==> config.mk <==
export PLATFORM = ihp-sg13g2
export DESIGN_NAME = noc_output_arbiter
export DESIGN_NICKNAME = d
export VERILOG_FILES = /design/src/rtl/noc_output_arbiter.sv
export SDC_FILE = /design/constraint.sdc
export NUM_CORES = 1
export LEC_CHECK = 0
export ABC_AREA = 1
export BUFFER_PORTS_ARGS = -buffer_cell sg13g2_buf_2
export CAP_MARGIN = 20
export CORE_AREA = 18 18 121 124
export DETAILED_ROUTE_END_ITERATION = 10
export DIE_AREA = 0 0 139 142
export PLACE_DENSITY_LB_ADDON = 0.15
export SYNTH_ARGS = -nofsm -noshare
export SYNTH_HDL_FRONTEND = slang
export SYNTH_SLANG_ARGS = --single-unit
==> constraint.sdc <==
create_clock -name clk -period 2.5 [get_ports clk]
set_input_delay 0.375 -clock clk [delete_from_list [all_inputs] [get_ports clk]]
set_output_delay 0.375 -clock clk [all_outputs]
set_load 0.1 [all_outputs]
==> src/rtl/noc_output_arbiter.sv <==
// -----------------------------------------------------------------------------
// noc_output_arbiter
//
// Wormhole arbiter for one NOC router output port. Up to N_IN input-port
// buffers compete for the link. Head and single flits are arbitrated
// round-robin; once a head flit wins, the link is locked to that input until
// its tail flit has been forwarded, so packets never interleave. Nothing moves
// while the output buffer reports full.
//
// Flit type lives in the two MSBs of each flit:
//   2'b01 head, 2'b00 body, 2'b10 tail, 2'b11 single (head and tail at once)
//
// Ports
//   clk          clock, all state updates on the rising edge
//   rst_n        asynchronous active-low reset
//   req_i        per-input request, bit j = input j has a flit for this port
//   data_i       flattened flits, input j at [W*j +: W]
//   full_i       output buffer full, blocks every transfer
//   grant_o      one-hot pop strobe back to the winning input
//   data_o       forwarded flit, zero when nothing is transferred
//   port_en_o    push strobe to the output buffer
//   owner_o      locked input index, meaningful only while busy_o
//   busy_o       high while locked in the middle of a packet
//   pkt_cnt_o    completed-packet counter, wraps
//   proto_err_o  sticky protocol-error flag, cleared only by reset
// -----------------------------------------------------------------------------
module noc_output_arbiter #(
  parameter int N_IN = 5,
  parameter int W    = 16
) (
  input  logic              clk,
  input  logic              rst_n,
  input  logic [N_IN-1:0]   req_i,
  input  logic [N_IN*W-1:0] data_i,
  input  logic              full_i,
  output logic [N_IN-1:0]   grant_o,
  output logic [W-1:0]      data_o,
  output logic              port_en_o,
  output logic [2:0]        owner_o,
  output logic              busy_o,
  output logic [15:0]       pkt_cnt_o,
  output logic              proto_err_o
);

  localparam logic [1:0] FT_BODY   = 2'b00;
  localparam logic [1:0] FT_HEAD   = 2'b01;
  localparam logic [1:0] FT_TAIL   = 2'b10;
  localparam logic [1:0] FT_SINGLE = 2'b11;

  typedef enum logic {
    IDLE   = 1'b0,
    LOCKED = 1'b1
  } state_t;

  state_t      state, state_nxt;
  logic [2:0]  owner, owner_nxt;
  logic [2:0]  rr_ptr, rr_ptr_nxt;
  logic [15:0] pkt_cnt, pkt_cnt_nxt;
  logic        proto_err, proto_err_nxt;

  logic [W-1:0]    flit  [N_IN];
  logic [1:0]      ftype [N_IN];
  logic [N_IN-1:0] head_cand;
  logic [N_IN-1:0] bad_req;
  logic [3:0]      pick;

  logic            vld_p0;
  logic [2:0]      sel_p0;

  // Round-robin search: first set bit of cand starting at ptr and wrapping.
  // Offsets are scanned from the far end so the nearest candidate is the
  // last (and therefore winning) assignment. Result is {found, index}.
  function automatic logic [3:0] rr_pick(input logic [N_IN-1:0] cand,
                                         input logic [2:0]      ptr);
    logic [3:0] res;
    logic [3:0] idx;
    res = '0;
    for (int k = N_IN - 1; k >= 0; k--) begin
      idx = {1'b0, ptr} + 4'(k);
      if (idx >= 4'(N_IN)) begin
        idx = idx - 4'(N_IN);
      end
      if (cand[idx[2:0]]) begin
        res = {1'b1, idx[2:0]};
      end
    end
    return res;
  endfunction

  // Next pointer value after a grant to input x, wrapping at N_IN.
  function automatic logic [2:0] rr_inc(input logic [2:0] x);
    logic [2:0] r;
    if (x == 3'(N_IN - 1)) begin
      r = 3'd0;
    end else begin
      r = x + 3'd1;
    end
    return r;
  endfunction

  // Unpack per-input flits and classify them. A requesting body or tail flit
  // can never start a packet, so in IDLE it is flagged instead of considered.
  for (genvar j = 0; j < N_IN; j++) begin : g_in
    assign flit[j]      = data_i[W*j +: W];
    assign ftype[j]     = flit[j][W-1 -: 2];
    assign head_cand[j] = req_i[j] & ((ftype[j] == FT_HEAD) | (ftype[j] == FT_SINGLE));
    assign bad_req[j]   = req_i[j] & ((ftype[j] == FT_BODY) | (ftype[j] == FT_TAIL));
  end

  assign pick = rr_pick(head_cand, rr_ptr);

  // ---- stage p0: arbitration decision and next state (combinational) ----
  always_comb begin
    state_nxt     = state;
    owner_nxt     = owner;
    rr_ptr_nxt    = rr_ptr;
    pkt_cnt_nxt   = pkt_cnt;
    proto_err_nxt = proto_err;
    vld_p0        = 1'b0;
    sel_p0        = owner;

    unique case (state)
      IDLE: begin
        // full_i freezes everything, including the error flag.
        if (!full_i) begin
          if (|bad_req) begin
            proto_err_nxt = 1'b1;
          end
          if (pick[3]) begin
            vld_p0     = 1'b1;
            sel_p0     = pick[2:0];
            rr_ptr_nxt = rr_inc(pick[2:0]);
            if (ftype[pick[2:0]] == FT_HEAD) begin
              state_nxt = LOCKED;
              owner_nxt = pick[2:0];
            end else begin
              pkt_cnt_nxt = pkt_cnt + 16'd1;
            end
          end
        end
      end

      LOCKED: begin
        // Only the owner is looked at; the pointer holds so the other inputs
        // keep their place in the rotation for the next packet.
        if (!full_i && req_i[owner]) begin
          vld_p0 = 1'b1;
          sel_p0 = owner;
          unique case (ftype[owner])
            FT_TAIL: begin
              state_nxt   = IDLE;
              pkt_cnt_nxt = pkt_cnt + 16'd1;
            end
            // A new packet start inside a packet is passed through as payload
            // but recorded as a protocol violation.
            FT_HEAD, FT_SINGLE: begin
              proto_err_nxt = 1'b1;
            end
            default: begin
            end
          endcase
        end
      end

      default: begin
      end
    endcase
  end

  // Transfer outputs are driven straight from the p0 decision so a flit is
  // pushed in the same cycle it is presented.
  always_comb begin
    grant_o   = '0;
    data_o    = '0;
    port_en_o = vld_p0;
    if (vld_p0) begin
      grant_o[sel_p0] = 1'b1;
      data_o          = flit[sel_p0];
    end
  end

  // ---- stage p1: registered arbitration state ----
  always_ff @(posedge clk or negedge rst_n) begin
    if (!rst_n) begin
      state     <= IDLE;
      owner     <= 3'd0;
      rr_ptr    <= 3'd0;
      pkt_cnt   <= 16'd0;
      proto_err <= 1'b0;
    end else begin
      state     <= state_nxt;
      owner     <= owner_nxt;
      rr_ptr    <= rr_ptr_nxt;
      pkt_cnt   <= pkt_cnt_nxt;
      proto_err <= proto_err_nxt;
    end
  end

  assign busy_o      = (state == LOCKED);
  assign owner_o     = owner;
  assign pkt_cnt_o   = pkt_cnt;
  assign proto_err_o = proto_err;

endmodule

==> ihp-sg13g2_excerpts/config.mk <==
# From ihp-sg13g2/config.mk (excerpt)
# The design's config.mk overrides what is set with ?=.
export DONT_USE_CELLS += \
sg13g2_lgcp_1 \
sg13g2_sighold \
sg13g2_slgcp_1 \
sg13g2_dfrbp_2
export CORE_MARGIN ?= 17.5
export PLACE_DENSITY ?= 0.65
export MIN_ROUTING_LAYER    ?= Metal2
export MAX_ROUTING_LAYER    ?= Metal5
==> ihp-sg13g2_excerpts/tech.lef <==
# From ihp-sg13g2/lef/sg13g2_tech.lef (excerpt)
LAYER Metal2
  TYPE ROUTING ;
  DIRECTION VERTICAL ;
  PITCH 0.48 ;
  WIDTH 0.20 ;
END Metal2
LAYER Metal3
  TYPE ROUTING ;
  DIRECTION HORIZONTAL ;
  PITCH 0.42 ;
  WIDTH 0.20 ;
END Metal3
LAYER Metal4
  TYPE ROUTING ;
  DIRECTION VERTICAL ;
  PITCH 0.48 ;
  WIDTH 0.20 ;
END Metal4
LAYER Metal5
  TYPE ROUTING ;
  DIRECTION HORIZONTAL ;
  PITCH 0.42 ;
  WIDTH 0.20 ;
END Metal5
# From ihp-sg13g2/lef/sg13g2_stdcell.lef (excerpt)
SITE CoreSite
  CLASS CORE ;
  SIZE 0.48 BY 3.78 ;
END CoreSite
==> ihp-sg13g2_excerpts/setRC.tcl <==
# From ihp-sg13g2/setRC.tcl (excerpt)
# kohm/um and pF/um, for estimates until the routed wires are extracted.
set_layer_rc -layer Metal2 -resistance 2.53519E-03 -capacitance 1.69121E-04
set_layer_rc -layer Metal3 -resistance 1.54329E-03 -capacitance 1.82832E-04
set_layer_rc -layer Metal4 -resistance 6.31424E-04 -capacitance 1.66454E-04
set_layer_rc -layer Metal5 -resistance 6.84051E-04 -capacitance 8.57431E-05
set_wire_rc -signal -resistance 2.07259E-03 -capacitance 1.73072E-04
set_wire_rc -clock -resistance 2.48603E-03 -capacitance 1.44812E-04
==> ihp-sg13g2_excerpts/cells.lib <==
/* An excerpt, not the whole library; the values are those that the flow read. Cells: for some kinds
   of gate, the type with the most instances after synthesis (run 1). Some cells of the worst setup
   path after layout (run 1) are included. Delay tables are given for some arcs of that path.
   Further tables are examples, with their first few index points only. Other cells, attributes and
   tables are omitted. */
/* ihp-sg13g2/lib/sg13g2_stdcell_typ_1p20V_25C.lib */
library (sg13g2_stdcell_typ_1p20V_25C) {
  delay_model : table_lookup;
  capacitive_load_unit (1,pf);
  leakage_power_unit : "1pW";
  time_unit : "1ns";
  voltage_unit : "1V";
  nom_temperature : 25;
  nom_voltage : 1.2;
  operating_conditions (sg13g2_stdcell_typ_1p20V_25C) {
    process : 1;
    temperature : 25;
    voltage : 1.2;
  }
  power_lut_template (POWER_7x7ds1) {
    variable_1 : input_transition_time;
    variable_2 : total_output_net_capacitance;
  }
  lu_table_template (TIMING_DELAY_7x7ds1) {
    variable_1 : input_net_transition;
    variable_2 : total_output_net_capacitance;
  }
  cell (sg13g2_buf_2) {
    area : 9.072;
    pin (X) {
      direction : "output";
      function : "A";
      timing () {
        related_pin : "A";
        timing_sense : positive_unate;
        timing_type : combinational;
        cell_fall (TIMING_DELAY_7x7ds1) {
          index_1 ("0.0186, 0.0966, 0.174, 0.3294, 0.6408, 1.263, 2.5074");
          index_2 ("0.001, 0.0468, 0.078, 0.1296, 0.216, 0.36, 0.6");
          values ( \
            "0.0610477, 0.122568, 0.157706, 0.215185, 0.311077, 0.470558, 0.736255", \
            "0.0973287, 0.160149, 0.195372, 0.252816, 0.348678, 0.508213, 0.773823", \
            "0.121182, 0.185907, 0.221283, 0.278717, 0.374545, 0.533945, 0.799671", \
            "0.154834, 0.224317, 0.259635, 0.317004, 0.4127, 0.572011, 0.837483", \
            "0.200369, 0.278554, 0.314848, 0.371552, 0.466412, 0.625818, 0.890958", \
            "0.25536, 0.348347, 0.386094, 0.442896, 0.537948, 0.696205, 0.961124", \
            "0.323575, 0.436744, 0.478766, 0.539276, 0.635419, 0.794093, 1.05872" \
          );
        }
      }
    }
    pin (A) {
      direction : "input";
      capacitance : 0.00261926;
      rise_capacitance : 0.002663;
      fall_capacitance : 0.00257552;
    }
  }
  cell (sg13g2_inv_1) {
    area : 5.4432;
    cell_leakage_power : 63.0032;
    pin (Y) {
      direction : "output";
      function : "!(A)";
    }
    pin (A) {
      direction : "input";
      capacitance : 0.00286745;
      rise_capacitance : 0.0029192;
      fall_capacitance : 0.00281571;
    }
  }
  cell (sg13g2_nand2_1) {
    area : 7.2576;
    cell_leakage_power : 81.2456;
    pin (Y) {
      direction : "output";
      function : "!(A*B)";
      internal_power () {
        related_pin : "B";
        rise_power (POWER_7x7ds1) {
          index_1 ("0.0186, 0.0966");
          index_2 ("0.001, 0.0234");
          values ( \
            "0.00191815, 0.00206323", \
            "0.00176814, 0.00192937" \
          );
        }
      }
    }
    pin (A) {
      direction : "input";
      capacitance : 0.00288593;
      rise_capacitance : 0.00292764;
      fall_capacitance : 0.00284422;
    }
    pin (B) {
      direction : "input";
      capacitance : 0.00297812;
      rise_capacitance : 0.00309603;
      fall_capacitance : 0.0028602;
    }
  }
  cell (sg13g2_nand2_2) {
    area : 10.8864;
    pin (Y) {
      direction : "output";
      function : "!(A*B)";
      timing () {
        related_pin : "A";
        timing_sense : negative_unate;
        timing_type : combinational;
        cell_fall (TIMING_DELAY_7x7ds1) {
          index_1 ("0.0186, 0.0966, 0.174, 0.3294, 0.6408, 1.263, 2.5074");
          index_2 ("0.001, 0.0468, 0.078, 0.1296, 0.216, 0.36, 0.6");
          values ( \
            "0.027759, 0.128487, 0.194985, 0.3049, 0.488909, 0.795165, 1.30555", \
            "0.0486642, 0.169885, 0.237191, 0.347275, 0.531201, 0.837848, 1.34838", \
            "0.0604594, 0.205843, 0.277278, 0.388975, 0.572965, 0.879277, 1.39052", \
            "0.0763355, 0.262417, 0.345925, 0.467489, 0.655471, 0.962134, 1.4726", \
            "0.099341, 0.346731, 0.452737, 0.598365, 0.809961, 1.12933, 1.64114", \
            "0.131764, 0.467953, 0.607116, 0.796369, 1.05556, 1.42464, 1.97195", \
            "0.178595, 0.631576, 0.82412, 1.07624, 1.41814, 1.88283, 2.53313" \
          );
        }
      }
    }
    pin (A) {
      direction : "input";
      capacitance : 0.00559162;
      rise_capacitance : 0.00568422;
      fall_capacitance : 0.00549903;
    }
    pin (B) {
      direction : "input";
      capacitance : 0.00571313;
      rise_capacitance : 0.00595231;
      fall_capacitance : 0.00547395;
    }
  }
  cell (sg13g2_nor2_1) {
    area : 7.2576;
    cell_leakage_power : 82.9235;
    pin (Y) {
      direction : "output";
      function : "!(A+B)";
    }
    pin (A) {
      direction : "input";
      capacitance : 0.00304068;
      rise_capacitance : 0.00301218;
      fall_capacitance : 0.00306918;
    }
    pin (B) {
      direction : "input";
      capacitance : 0.00291906;
      rise_capacitance : 0.00299277;
      fall_capacitance : 0.00284534;
    }
  }
  cell (sg13g2_o21ai_1) {
    area : 9.072;
    cell_leakage_power : 126.64;
    pin (Y) {
      direction : "output";
      function : "!((A1+A2)*B1)";
    }
    pin (A1) {
      direction : "input";
      capacitance : 0.00337155;
      rise_capacitance : 0.00346418;
      fall_capacitance : 0.00327892;
    }
    pin (A2) {
      direction : "input";
      capacitance : 0.0033406;
      rise_capacitance : 0.00352754;
      fall_capacitance : 0.00315366;
    }
    pin (B1) {
      direction : "input";
      capacitance : 0.00320963;
      rise_capacitance : 0.00329962;
      fall_capacitance : 0.00311964;
    }
  }
}
; ---- After elaboration in Yosys (flattened, before gate mapping)
; Index checks and enable logic that the tools add are counted.
[totals]
regBits = 24
latch_bits = 0
mem_bits_rw = 0
mem_bits_ro = 0
inputBits = 88
out_inout_bits = 43
word_cells = 158
n_memories = 0
[classes]
addsub = 11
mul = 0
div = 0
order_cmp = 16
eq_ne = 27
shift = 0
muxes = 60
bitwise = 25
reduce_logical = 14
[op_table]
columns = cell, count
row1 = $mux 16, 8
row2 = $bmux 16 s3, 1
row3 = $pmux 16 s2, 1
row4 = $lt 3x4->1 const B, 7
row5 = $eq 2x2->1 const B, 12
row6 = $mux 3, 8
row7 = $mux 4, 5
row8 = $mux 1, 19
row9 = $bmux 1 s3, 6
row10 = $add 16x1->16 const B, 1
row11 = $ge 4x3->1 const B, 4
row12 = $sub 3x3->3 const B, 5
row13 = $eq 2x1->1 const B, 7
row14 = $bmux 2 s3, 2
row15 = $ge 4x4->1 const B, 3
row16 = $not 3->4, 3
row17 = $and 1x1->1, 10
row18 = $logic_not 2->1, 5
row19 = $or 1x1->1, 10
row20 = $add 3x2->4 const B, 2
row21 = $mux 2, 4
row22 = $ne 2x2->1 const B, 4
row23 = $reduce_and 4->1, 2
row24 = $ne 2x1->1 const B, 3
row25 = other kinds (17), 21

; ---- Logic depth before layout (Yosys ltp)
; Gate-level depths: netlist (run 1).
[logic_depth]
word_depth = 19
mapped_depth = 25
depth_no_buf = 23

; ---- Worst setup path before layout (run 1)
; OpenSTA, ideal clock, no wires.
[synth_timing]
path_type = input to output
startpoint = in req_i[0]
endpoint = out grant_o[3]
arrival_time_ns = 2.478
required_ns = 2.125
slack_ns = -0.353
cell_stages = 17
path_buffers = 2
cell_sequence = nand2_1 -> o21ai_1 -> nand2b_1 -> nand3_1 -> and2_1 -> nor2b_1 -> nand2_1 -> nand2_1 -> nand2_1 -> nand2_2 -> a21oi_2 -> o21ai_1 -> and2_1 -> buf_4 -> buf_8 -> inv_1 -> nor3_1
[synth_between]
elab_chain_len = 16
word_cells_on_any_way = 32
cone_classes = order compare (2) / mux (27) / bitwise (1) / reduce/logical (2)
[synth_lines]
columns = item, line
row1 = "start, declared", 33  ; input logic [N_IN-1:0] req_i,
row2 = $and 1x1->1, 106  ; assign head_cand[j] = req_i[j] & ((ftype[j] == FT_HEAD) | (ftype[j] == FT_SINGLE));
row3 = $bmux 1 s3, 83  ; if (cand[idx[2:0]]) begin
row4 = $mux 1 (implied by the code), 83
row5 = $mux 4 (5 in a row), 83
row6 = $mux 3, 129  ; if (pick[3]) begin
row7 = $mux 3, 125  ; if (!full_i) begin
row8 = $pmux 3 s2, 122  ; unique case (state)
row9 = $lt 3x4->1 (implied by the code) / $ge 3x1->1 (equally long branches), 177  ; grant_o[sel_p0] = 1'b1;
row10 = $logic_and 1x1->1 (implied by the code), 177
row11 = $mux 1 (implied by the code), 177
row12 = $demux 1 s3, 177
row13 = $mux 5 *, 176  ; if (vld_p0) begin
row14 = "end, declared", 36  ; output logic [N_IN-1:0] grant_o,
; Every way passes the cells marked *; elsewhere a longest branch is shown, timed or not. The select of a mux whose other input is x is not followed.

; ---- Worst setup path in the final report (run 1)
[layout_timing]
startpoint = reg rr_ptr[0]
endpoint = out data_o[2]
[layout_between]
elab_chain_len = 18
word_cells_on_any_way = 45
cone_classes = add/sub (9) / order compare (5) / mux (30) / bitwise (1)
[layout_lines]
columns = item, line
row1 = "start, declared", 57  ; logic [2:0] rr_ptr, rr_ptr_nxt;
row2 = "start signal, assigned", 193  ; rr_ptr <= rr_ptr_nxt;
row3 = $add 3x3->4, 79  ; idx = {1'b0, ptr} + 4'(k);
row4 = $ge 4x3->1 / $sub 3x3->3 (equally long branches), "80, 81"
row5 = $mux 3, 80  ; if (idx >= 4'(N_IN)) begin
row6 = $bmux 1 s3, 83
row7 = $mux 1 (implied by the code), 83
row8 = $mux 4 (4 in a row), 83
row9 = $mux 4 *, 83
row10 = $mux 3, 129
row11 = $mux 3, 125
row12 = $pmux 3 s2, 122
row13 = $not 3->4 (implied by the code), 178  ; data_o = flit[sel_p0];
row14 = $bmux 16 s3, 178
row15 = $mux 16 (implied by the code) (2 in a row), 178
row16 = $mux 16 *, 176
row17 = "end, declared", 37  ; output logic [W-1:0] data_o,
; Marked as above.

; ---- Cells and area after synthesis (run 1), for the excerpt's cell types
[synth_cell_usage]
columns = cell, count, area_um2
row1 = nand2_1, 171, 1241.0
row2 = inv_1, 64, 348.4
row3 = o21ai_1, 58, 526.2
row4 = nand2_2, 36, 391.9
row5 = nor2_1, 31, 225.0
row6 = buf_2, 3, 27.2
row7 = other types (23), 164, 2730.6
row8 = total, 527, 5490.3

; ---- Worst setup path after layout (run 1), arc by arc
; Loads are pin plus wire capacitance. Wire resistance can move a delay away from a plain table lookup.
[layout_path_start]
path_type = register to output
launch_clk_at_ns = 0.1896
[layout_path_arcs]
columns = cell, arc, edges, wire_delay_in_ns, input_slew_ns, fanout, output_load_pF, cell_delay_ns, t_out_ns
row1 = dfrbpq_2, CLK to Q, rise to rise, 0.0000, 0.0427, 4, 0.0317, 0.2270, 0.4166
row2 = inv_4, A to Y, rise to fall, 0.0002, 0.0750, 3, 0.0158, 0.0400, 0.4568
row3 = nand2_2, A to Y, fall to rise, 0.0002, 0.0267, 4, 0.0231, 0.0555, 0.5125
row4 = nand2_2, B to Y, rise to fall, 0.0002, 0.0640, 8, 0.0578, 0.1777, 0.6904
row5 = o21ai_1, A2 to Y, fall to rise, 0.0004, 0.1780, 1, 0.0076, 0.1622, 0.8530
row6 = nand2b_1, B to Y, rise to fall, 0.0001, 0.1274, 2, 0.0131, 0.1280, 0.9810
row7 = nand2_2, A to Y, fall to rise, 0.0002, 0.0965, 1, 0.0085, 0.0538, 1.0350
row8 = nand2_2, A to Y, rise to fall, 0.0001, 0.0413, 2, 0.0097, 0.0542, 1.0892
row9 = o21ai_1, B1 to Y, fall to rise, 0.0000, 0.0438, 3, 0.0224, 0.1140, 1.2032
row10 = nor2_2, B to Y, rise to fall, 0.0003, 0.2477, 2, 0.0146, 0.1006, 1.3042
row11 = buf_1, A to X, fall to fall, 0.0002, 0.0722, 2, 0.0124, 0.1036, 1.4081
row12 = a21oi_2, A2 to Y, fall to rise, 0.0002, 0.0478, 2, 0.0148, 0.1024, 1.5107
row13 = o21ai_1, A1 to Y, rise to fall, 0.0003, 0.0926, 2, 0.0110, 0.1175, 1.6285
row14 = buf_1, A to X, fall to fall, 0.0002, 0.0853, 2, 0.0106, 0.1049, 1.7335
row15 = inv_1, A to Y, fall to rise, 0.0001, 0.0429, 1, 0.0042, 0.0367, 1.7702
row16 = nand3b_1, B to Y, rise to fall, 0.0000, 0.0290, 3, 0.0131, 0.1334, 1.9037
row17 = buf_2, A to X, fall to fall, 0.0001, 0.1298, 1, 0.0081, 0.1174, 2.0213
row18 = nor2_2, A to Y, fall to rise, 0.0001, 0.0293, 1, 0.0093, 0.0678, 2.0892
row19 = buf_8, A to X, rise to rise, 0.0000, 0.0577, 8, 0.0637, 0.0987, 2.1879
row20 = nand2_2, A to Y, rise to fall, 0.0019, 0.0448, 1, 0.0094, 0.0545, 2.2444
row21 = nand2_2, A to Y, fall to rise, 0.0001, 0.0431, 1, 0.0182, 0.0539, 2.2984
row22 = buf_16, A to X, rise to rise, 0.0001, 0.0559, 1, 0.1025, 0.0936, 2.3920
[layout_path_end]
arrival_time_ns = 2.3934
required_ns = 2.1250
slack_ns = -0.2684

==> impl_metrics.toml, run 1 <==
[sta]
setup_viol = 21
hold_viol_final = 0
layout_setup_ws_ps = -268
post-route-period-util_pct = 111
fmax_mhz = 361
min_period_ps = 2770
slew_headroom_pct = 89.7
rsz0062_at_grt = "true"
tightest_slew_ps = 257
drv_fanout = 0
drv_slew = 0
skew_ps = 3.93

[cells_and_area]
post-route-util_pct = 81.0
stdcell_count = 749
layout.nets = 839
area_delta_synth_final_pct = 54.7
final_cell_mix = "nand2_1 (141), buf_2 (117), buf_1 (80)"
layout-drive-gt1-share_pct = 37.9
seq_area_um2 = 1180
nFillCells = 442
multiInputGateArea_um2 = 3800
fin_area_um2 = 8490
diodes = 0
final_common_cell = "nand2_1"

[pwr]
cell_internal_pwr_uw = 2760
clkPwrFrac_pct = 2.7
p_per_area_nw_per_um2 = 673
power.leakage_uw = 0.212
power_frac_comb_pct = 84.7
total_power_uw = 5710
p_switching_uw = 2950
p_sw_share_pct = 51.6
p_seq_share_pct = 12.6
peakVddDrop_v = 0.0138

[logic_synthesis]
synthFlopType = "dfrbpq_1"
synthTopCellsByArea = "nand2_1 (23%), dfrbpq_1 (21%), o21ai_1 (9.6%)"
yosysWarnings = 1
synth_area_um2 = 5490
syn_nets = 615
synth.distinct_cells = 29
synth-seq-cells = 24
ys_seq_area_share_pct = 21.4
netlist.area_leader.share_pct = 22.6
synth.avg_cell_area_um2 = 10.4
synth_area_leader_cell = "nand2_1"
syn_inst = 527

[drt]
post_drt_wl_per_cell_um = 21.8
dr.pass1.iters = 5
vias_per_cell = 5.47
route.vias.total = 4098
initialDrtViolationCount = 307
ant_nets = 0
drt_wl_total_mm = 16.3
drcViolationCount = 0

[floorplanning]
row_count = 27
start_util_pct = 52.4
top_level_ports = 131
die_x_um = 139
core-area_um2 = 10500
taps = 0
die_h_um = 142
die_area_um2 = 19700

[placed_design]
hpwlAfterDp_mm = 12.1
postPlaceCellArea_um2 = 7590
dp_worst_setup_slack_ps = -37.6
dpl.cell_count = 680
portBuffers = 130
globalplace.congestion = 0.605

[clock_network]
clk_pin_slew_ps = 40
cts_buffer_depth = 2
cts_buffers = 5
cts_tree = "built"
clock_latency_ps = 190
cts_sinks = 24
ctsHoldBuffers = 0
root_buffer = "buf_4"
cts_max_level = 2

[worst_setup_path]
cp-endpoint = "data_o[2]"
r2r_cells = 24
critPathLaunchType = "flip-flop"
reg2reg_to = "pkt_cnt_o[2]$_DFFE_PN0P_"
startpoint = "rr_ptr[0]$_DFFE_PN0P_"
worstSetupPathType = "flip-flop to output port"
crit_chain = "inv_4 > nand2_2 > nand2_2 > o21ai_1 > nand2b_1 > nand2_2 > nand2_2 > o21ai_1 > nor2_2 > buf_1 > a21oi_2 > o21ai_1 > buf_1 > inv_1 > nand3b_1 > buf_2 > nor2_2 > buf_8 > nand2_2 > nand2_2 > buf_16"
reg2reg_from = "rr_ptr[0]$_DFFE_PN0P_"
crit_path_end_kind = "output port"
cp.required_ps = 2120
cpMostUsedCell = "nand2_2"
crit_path_max_fanout = 8
r2r_slack_ps = 110
worst_path_largest_cell_delay_ps = 230
slowest_stage = "dfrbpq_2"
cp_data_arrival_time_ps = 2390

[global_routing]
grt.overflow.total = 0
busiest_layer = "Metal2"
grt_pass1_wl_mm = 24.2
grt_pass1_vias = 3780
grtUsagemetal2_pct = 28.5
grt_max_degree = 9
metal3_usage_pct = 15.5
antenna_found_initial = 0
grt_usage_pct = 10.6
grt_use_metal4_pct = 0.291

[status]
failed_checks = "negative setup slack"
status = "finished with violations"

[job]
drv_cap = 0

[min_path]
holdPathStages = 1
min_from = "proto_err_o$_DFFE_PN0P_"
hp-class = "flip-flop to flip-flop"
per-stage QoR:
| step | hold slack, ps | TNS (ps) |
|---|---|---|
| after floorplan | 354 | -782 |
| after global placement | 276 | 0 |
| after detailed placement | 277 | -130 |
| after CTS | 291 | -168 |
| after global routing | 317 | -8270 |
| final | 288 | -4400 |
registers in the layout, indices dropped and copies added (netlist names):
| register | count |
|---|---|
| rr_ptr | 3 |
| pkt_cnt_o | 16 |
| proto_err_o | 1 |
| busy_o | 1 |
| owner_o | 3 |
synth_stat cells, types with 3 or more instances:
cell type	n
buf_4	5
nor2_1	31
nor2b_2	3
a21oi_1	16
nand3_1	37
buf_1	3
nand2_2	36
xnor2_1	7
xor2_1	7
inv_2	5
nor2b_1	16
inv_1	64
buf_2	3
dfrbpq_1	24
nand2_1	171
nor2_2	6
nand2b_1	7
o21ai_1	58
nor3_1	4
buf_8	9
a22oi_1	3
routing by layer:
metal   wire length, um  vias up  part of all wire, %
Metal1                -     2108                    -
Metal2             8410     1810                   52
Metal3             6890      180                   42
Metal4             1010        0                  6.2
Metal5                0        -                    0
power groups by stage:
stage,sequential (uW),combinational [uW],clock [uW]
after floorplan,870,2580,0
after global placement,722,3870,0
after detailed placement,726,3930,0
after CTS,717,4390,153
after global routing,728,5160,168
final,720,4840,152
logic make-up (layout without fill, tap and decap cells):
logic type / Yosys count / in the layout / share of synthesized area, %
and+or+nand+nor: 316 / 316 / 47.3
xor gates and xnor gates: 14 / 14 / 3.70
buffers and inverters: 91 / 313 / 13.5
AOI/OAI and AO/OA: 82 / 82 / 14.1
DFF: 24 / 24 / 21.4
final cells by class:
| type | instances | share of cell area [%] |
|---|---|---|
| clock buffer | 5 | 0.855 |
| multi-input combinational | 412 | 44.7 |
| timing repair buffer | 237 | 35.4 |
| sequential | 24 | 13.9 |
| inverter | 71 | 5.11 |
critical path, delay by kind of cell (launching register included):
kind | cells | cell delay [ps]
simple gates | 10 | 870
buf+inv | 7 | 590
compound gates | 4 | 490
flops | 1 | 230
repair_timing:
action / CTS / global route
pin swaps: 23 / 31
setup buffers: 45 / 25
setup endpoints to repair: 22 / 42
gates resized for setup: 32 / 47
worst min path at each step:
stage,endpoint
final,proto_err_o$_DFFE_PN0P_
after global routing,proto_err_o$_DFFE_PN0P_
after CTS,proto_err_o$_DFFE_PN0P_
after detailed placement,proto_err_o$_DFFE_PN0P_
after global placement,proto_err_o$_DFFE_PN0P_
after floorplan,rr_ptr[2]$_DFFE_PN0P_
(Power assumes the default switching activity.)
==> run 2, diff against run 1 <==
--- a/config.mk
+++ b/config.mk
@@ -6,11 +6,11 @@
 export NUM_CORES = 1
 export LEC_CHECK = 0
 export ABC_AREA = 1
-export BUFFER_PORTS_ARGS = -buffer_cell sg13g2_buf_2
 export CAP_MARGIN = 20
-export CORE_AREA = 18 18 121 124
+export CORE_AREA = 25 25 126 129
 export DETAILED_ROUTE_END_ITERATION = 10
-export DIE_AREA = 0 0 139 142
+export DIE_AREA = 0 0 151 154
+export DONT_BUFFER_PORTS = 1
 export PLACE_DENSITY_LB_ADDON = 0.15
 export SYNTH_ARGS = -nofsm -noshare
 export SYNTH_HDL_FRONTEND = slang
==> impl_metrics.toml, run 2 (synthesis results as in run 1) <==
[clock_network]
root_buffer = "buf_4"
cts_max_level = 2
cts_sinks = 24
ctsHoldBuffers = 0
clock_latency_ps = 190
cts_tree = "built"
cts_buffers = 5
clk_pin_slew_ps = 50
cts_buffer_depth = 2

[floorplanning]
die_area_um2 = 23300
die_x_um = 151
top_level_ports = 131
start_util_pct = 53.6
die_h_um = 154
core-area_um2 = 10200
row_count = 27
taps = 0

[sta]
rsz0062_at_grt = "true"
layout_setup_ws_ps = -316
skew_ps = 6.80
min_period_ps = 2820
tightest_slew_ps = 496
setup_viol = 22
hold_viol_final = 0
fmax_mhz = 355
whs_ps = 279
drv_slew = 0
drv_fanout = 0
slew_headroom_pct = 80.2
post-route-period-util_pct = 113

[cells_and_area]
area_delta_synth_final_pct = 38.7
largest_reg_flops = 16
final_cell_mix = "nand2_1 (115), buf_1 (100), nand2_2 (92)"
layout.nets = 760
final_common_cell = "nand2_1"
nFillCells = 470
fin_area_um2 = 7620
layout-drive-gt1-share_pct = 30.1
diodes = 0

[worst_setup_path]
cpMostUsedCell = "nand2_2"
worstSetupPathType = "flip-flop to output port"
crit_path_end_kind = "output port"
cp_data_arrival_time_ps = 2440
crit_buf_inv = 8
cp.required_ps = 2120
slowest_stage = "dfrbpq_2"
crit_family = "simple AND/OR/NAND/NOR gates"
crit_path_max_fanout = 8
worst_path_largest_cell_delay_ps = 230
critPathLaunchType = "flip-flop"
crit_chain = "inv_4 > nand2_2 > nand2_2 > buf_2 > nand2_2 > nand2_2 > nand3_1 > nand3_1 > nand2_2 > buf_1 > buf_2 > buf_1 > nand4_1 > nand2_2 > buf_2 > nand2_2 > o21ai_1 > and2_2 > buf_8 > nand2_2 > nand2_1 > nor2_1 > nor2_2 > buf_8"

[status]
status = "finished with violations"
failed_checks = "negative setup slack"

[global_routing]
metal3_usage_pct = 13.2
grt_pass1_vias = 3500
grt_pass1_wl_mm = 23.9
busiest_layer = "Metal2"
antenna_found_initial = 0
grt.overflow.total = 0
grtUsagemetal2_pct = 24.1
grt_usage_pct = 9.17
grt_use_metal4_pct = 0.526
grt_max_degree = 25

[drt]
route.vias.total = 3918
post_drt_wl_per_cell_um = 25.2
drt_wl_total_mm = 16.9
vias_per_cell = 5.85
drcViolationCount = 0
initialDrtViolationCount = 345
wirelength_metal2_mm = 8.82
wl_metal4_mm = 1.25
dr_wl_metal3_mm = 6.82
dr.pass1.iters = 5
ant_nets = 0

[placed_design]
portBuffers = 0
dp_worst_setup_slack_ps = 5.96
globalplace.congestion = 0.615
hpwlAfterDp_mm = 12.1
postPlaceCellArea_um2 = 6360

[pwr]
cell_internal_pwr_uw = 2620
clkPwrFrac_pct = 2.8
p_sw_share_pct = 53.1
p_seq_share_pct = 12.4
p_switching_uw = 2960
power_frac_comb_pct = 84.8
power.leakage_uw = 0.237
p_per_area_nw_per_um2 = 733
peakVddDrop_v = 0.0218

[job]
drv_cap = 0

[min_path]
hp-class = "input port to async pin"
run 2: cell count changes in the layout (fill, tap and decap cells not counted), sizes merged:
cell	previous run	this run
buf	242	163
run 2: area by class of cell:
type                       instances  area (um2)  share of cell area (%)
multi-input combinational        412        3860                    50.7
timing repair buffer             158        2060                    27.0
sequential                        24        1180                    15.5
inverter                          71         439                    5.76
clock buffer                       5        72.6                   0.953
run 2: path summary, 6_finish.rpt:
kind,from,end,slack (ps),cells after the start
max,rr_ptr[0]$_DFFE_PN0P_,data_o[0],-320,24
min,rst_n,pkt_cnt_o[5]$_DFFE_PN0P_,280,0
max reg2reg,rr_ptr[0]$_DFFE_PN0P_,rr_ptr[0]$_DFFE_PN0P_,-190,33
min reg2reg,owner_o[1]$_DFFE_PN0P_,owner_o[1]$_DFFE_PN0P_,360,2
max in group asynchronous,rst_n,pkt_cnt_o[2]$_DFFE_PN0P_,2190,0
min in group clk,owner_o[1]$_DFFE_PN0P_,owner_o[1]$_DFFE_PN0P_,360,2
run 2: per-stage QoR:
step	total power [uW]	cells	TNS [ps]	utilization [%]
floorplan	3450	527	-782	-
global placement	4330	578	0	62.1
detailed placement	4390	578	0	62.1
CTS	4860	650	-433	68.5
global route	5920	670	-11630	74.4
finish	5580	670	-6120	74.4
run 2: what timing repair did:
action                     in CTS  in global routing
setup endpoints to repair      22                 43
setup buffers                  67                 27
resized for setup              23                 88
pin swaps                      30                 46
run 2: metal layers:
layer	share of wire [%]	vias up
Metal4	7.4	0
Metal1	-	1953
Metal3	40	207
Metal5	0	-
Metal2	52	1758
run 2: power by group through the flow:
stage / Sequential, uW / Combinational, uW / Clock, uW
6_report: 693 / 4730 / 154
5_1_grt: 699 / 5050 / 172
3_5_place_dp: 696 / 3690 / 0
3_3_place_gp: 692 / 3640 / 0
4_1_cts: 691 / 4020 / 157
2_1_floorplan: 870 / 2580 / 0
==> run 3, diff against run 2 <==
--- a/config.mk
+++ b/config.mk
@@ -7,9 +7,9 @@
 export LEC_CHECK = 0
 export ABC_AREA = 1
 export CAP_MARGIN = 20
-export CORE_AREA = 25 25 126 129
+export CORE_AREA = 20 20 121 124
 export DETAILED_ROUTE_END_ITERATION = 10
-export DIE_AREA = 0 0 151 154
+export DIE_AREA = 0 0 141 144
 export DONT_BUFFER_PORTS = 1
 export PLACE_DENSITY_LB_ADDON = 0.15
 export SYNTH_ARGS = -nofsm -noshare
==> constraint.sdc (replaced) <==
create_clock -name clk -period 2.8 [get_ports clk]
set_input_delay 0.42 -clock clk [delete_from_list [all_inputs] [get_ports clk]]
set_output_delay 0.42 -clock clk [all_outputs]
set_load 0.1 [all_outputs]
==> impl_metrics.toml, run 3 (synthesis results as in run 1) <==
[global_routing]
grt_pass1_vias = 3191
antenna_found_initial = 0
grt_pass1_wl_mm = 20.1
grt_max_degree = 25
grt.overflow.total = 0
grt_usage_pct = 8.54

[sta]
rsz0062_at_grt = "true"
drv_fanout = 0
min_period_ps = 2700
slew_headroom_pct = 80.1
skew_ps = 3.09
tightest_slew_ps = 500
tns_ps = 0
hold_viol_final = 0
whs_ps = 327
setup_viol = 0
fmax_mhz = 370
drv_slew = 0
post-route-period-util_pct = 96.6

[clock_network]
root_buffer = "buf_4"
cts_max_level = 2
cts_sinks = 24
cts_buffer_depth = 2
clock_latency_ps = 190
ctsHoldBuffers = 0
cts_tree = "built"
clk_pin_slew_ps = 40
cts_buffers = 5

[drt]
post_drt_wl_per_cell_um = 22.6
dr.pass1.iters = 4
route.vias.total = 3522
vias_per_cell = 5.66
drt_wl_total_mm = 14.1
drcViolationCount = 0
initialDrtViolationCount = 307
ant_nets = 0

[status]
status = "complete, no violations"

[job]
drv_cap = 0

[cells_and_area]
nFillCells = 548
final_common_cell = "nand2_1"
multiInputGateArea_um2 = 3700
stdcell_count = 622
layout-drive-gt1-share_pct = 22.2
layout.nets = 712
final_cell_mix = "nand2_1 (162), buf_1 (68), inv_1 (61)"
seq_area_um2 = 1180
area_delta_synth_final_pct = 21.3
largest_reg_flops = 16
diodes = 0

[pwr]
p_per_area_nw_per_um2 = 642
total_power_uw = 4270
power.leakage_uw = 0.246
peakVddDrop_v = 0.0303

[floorplanning]
start_util_pct = 55.4
top_level_ports = 131
core-area_um2 = 9910
die_area_um2 = 20300
die_x_um = 141
taps = 0
die_h_um = 144
row_count = 26

[placed_design]
portBuffers = 0
dpl.cell_count = 562
globalplace.congestion = 0.628
hpwlAfterDp_mm = 11.3

[worst_setup_path]
slowest_stage = "dfrbpq_2"
worstSetupPathType = "flip-flop to output port"
crit_family = "simple AND/OR/NAND/NOR gates"
cp.required_ps = 2380
worst_path_largest_cell_delay_ps = 230
cp_data_arrival_time_ps = 2280
critPathLaunchType = "flip-flop"
crit_path_max_fanout = 7
crit_path_end_kind = "output port"
reg2reg_from = "rr_ptr[2]$_DFFE_PN0P_"
startpoint = "rr_ptr[0]$_DFFE_PN0P_"
cpMostUsedCell = "nand2_2"
crit_buf_inv = 6

[min_path]
hp-class = "input port to async pin"
## run 3: cell count changes in the layout (fill, tap and decap cells not counted), moves of 2 or more
| cell | delta |
|---|---|
| nor2b_2 | +4 |
| nor2_1 | +5 |
| nor2b_1 | -4 |
| inv_2 | +2 |
| inv_4 | -2 |
| buf_4 | +4 |
| nand2_1 | +47 |
| nand2_2 | -47 |
| nor2_2 | -5 |
| buf_16 | -11 |
| buf_1 | -32 |
| buf_2 | -8 |
## run 3: worst paths after layout
path | slack (ps) | endpoint | cells past startpoint
min in group clk | 360 | rr_ptr[2]$_DFFE_PN0P_ | 2
max in group asynchronous | 2440 | owner_o[2]$_DFFE_PN0P_ | 0
max | 100 | data_o[2] | 25
min | 330 | pkt_cnt_o[12]$_DFFE_PN0P_ | 0
max reg2reg | 490 | pkt_cnt_o[10]$_DFFE_PN0P_ | 21
min reg2reg | 360 | rr_ptr[2]$_DFFE_PN0P_ | 2
## run 3: repair_timing
item                                    CTS  global route
gates resized for setup                   8            54
setup buffers                             2            53
endpoints found under the setup margin   13            19
pin swaps                                 1            31
## run 3: final cells by class
cell class | instances | area share (%)
multi-input cells | 412 | 55.5
inverters | 71 | 6.29
clock buffers | 5 | 1.09
repair buffers | 110 | 19.4
flip-flops and latches | 24 | 17.7
## run 3: per-stage QoR
stage | util, % | setup WS, ps | instance area, um2
6_report | 67.2 | 96.1 | 6660
5_1_grt | 67.2 | -88.5 | 6660
4_1_cts | 60.7 | 24.4 | 6010
3_5_place_dp | 59.7 | 138 | 5910
3_3_place_gp | 59.7 | 174 | 5910
2_1_floorplan | - | 43.0 | 5500
## run 3: per-layer routing
| layer | vias to the layer above | GRT usage, % | routed length, um |
|---|---|---|---|
| Metal3 | 143 | 13.8 | 6040 |
| Metal5 | - | 0 | 0 |
| Metal1 | 1852 | - | - |
| Metal2 | 1527 | 20.8 | 7170 |
| Metal4 | 0 | 0.313 | 865 |
## run 3: power breakdown
group	switching, uW	total (uW)	internal, uW
logic	2260	3510	1260
registers	52.9	625	572
clock network	69.7	136	65.8
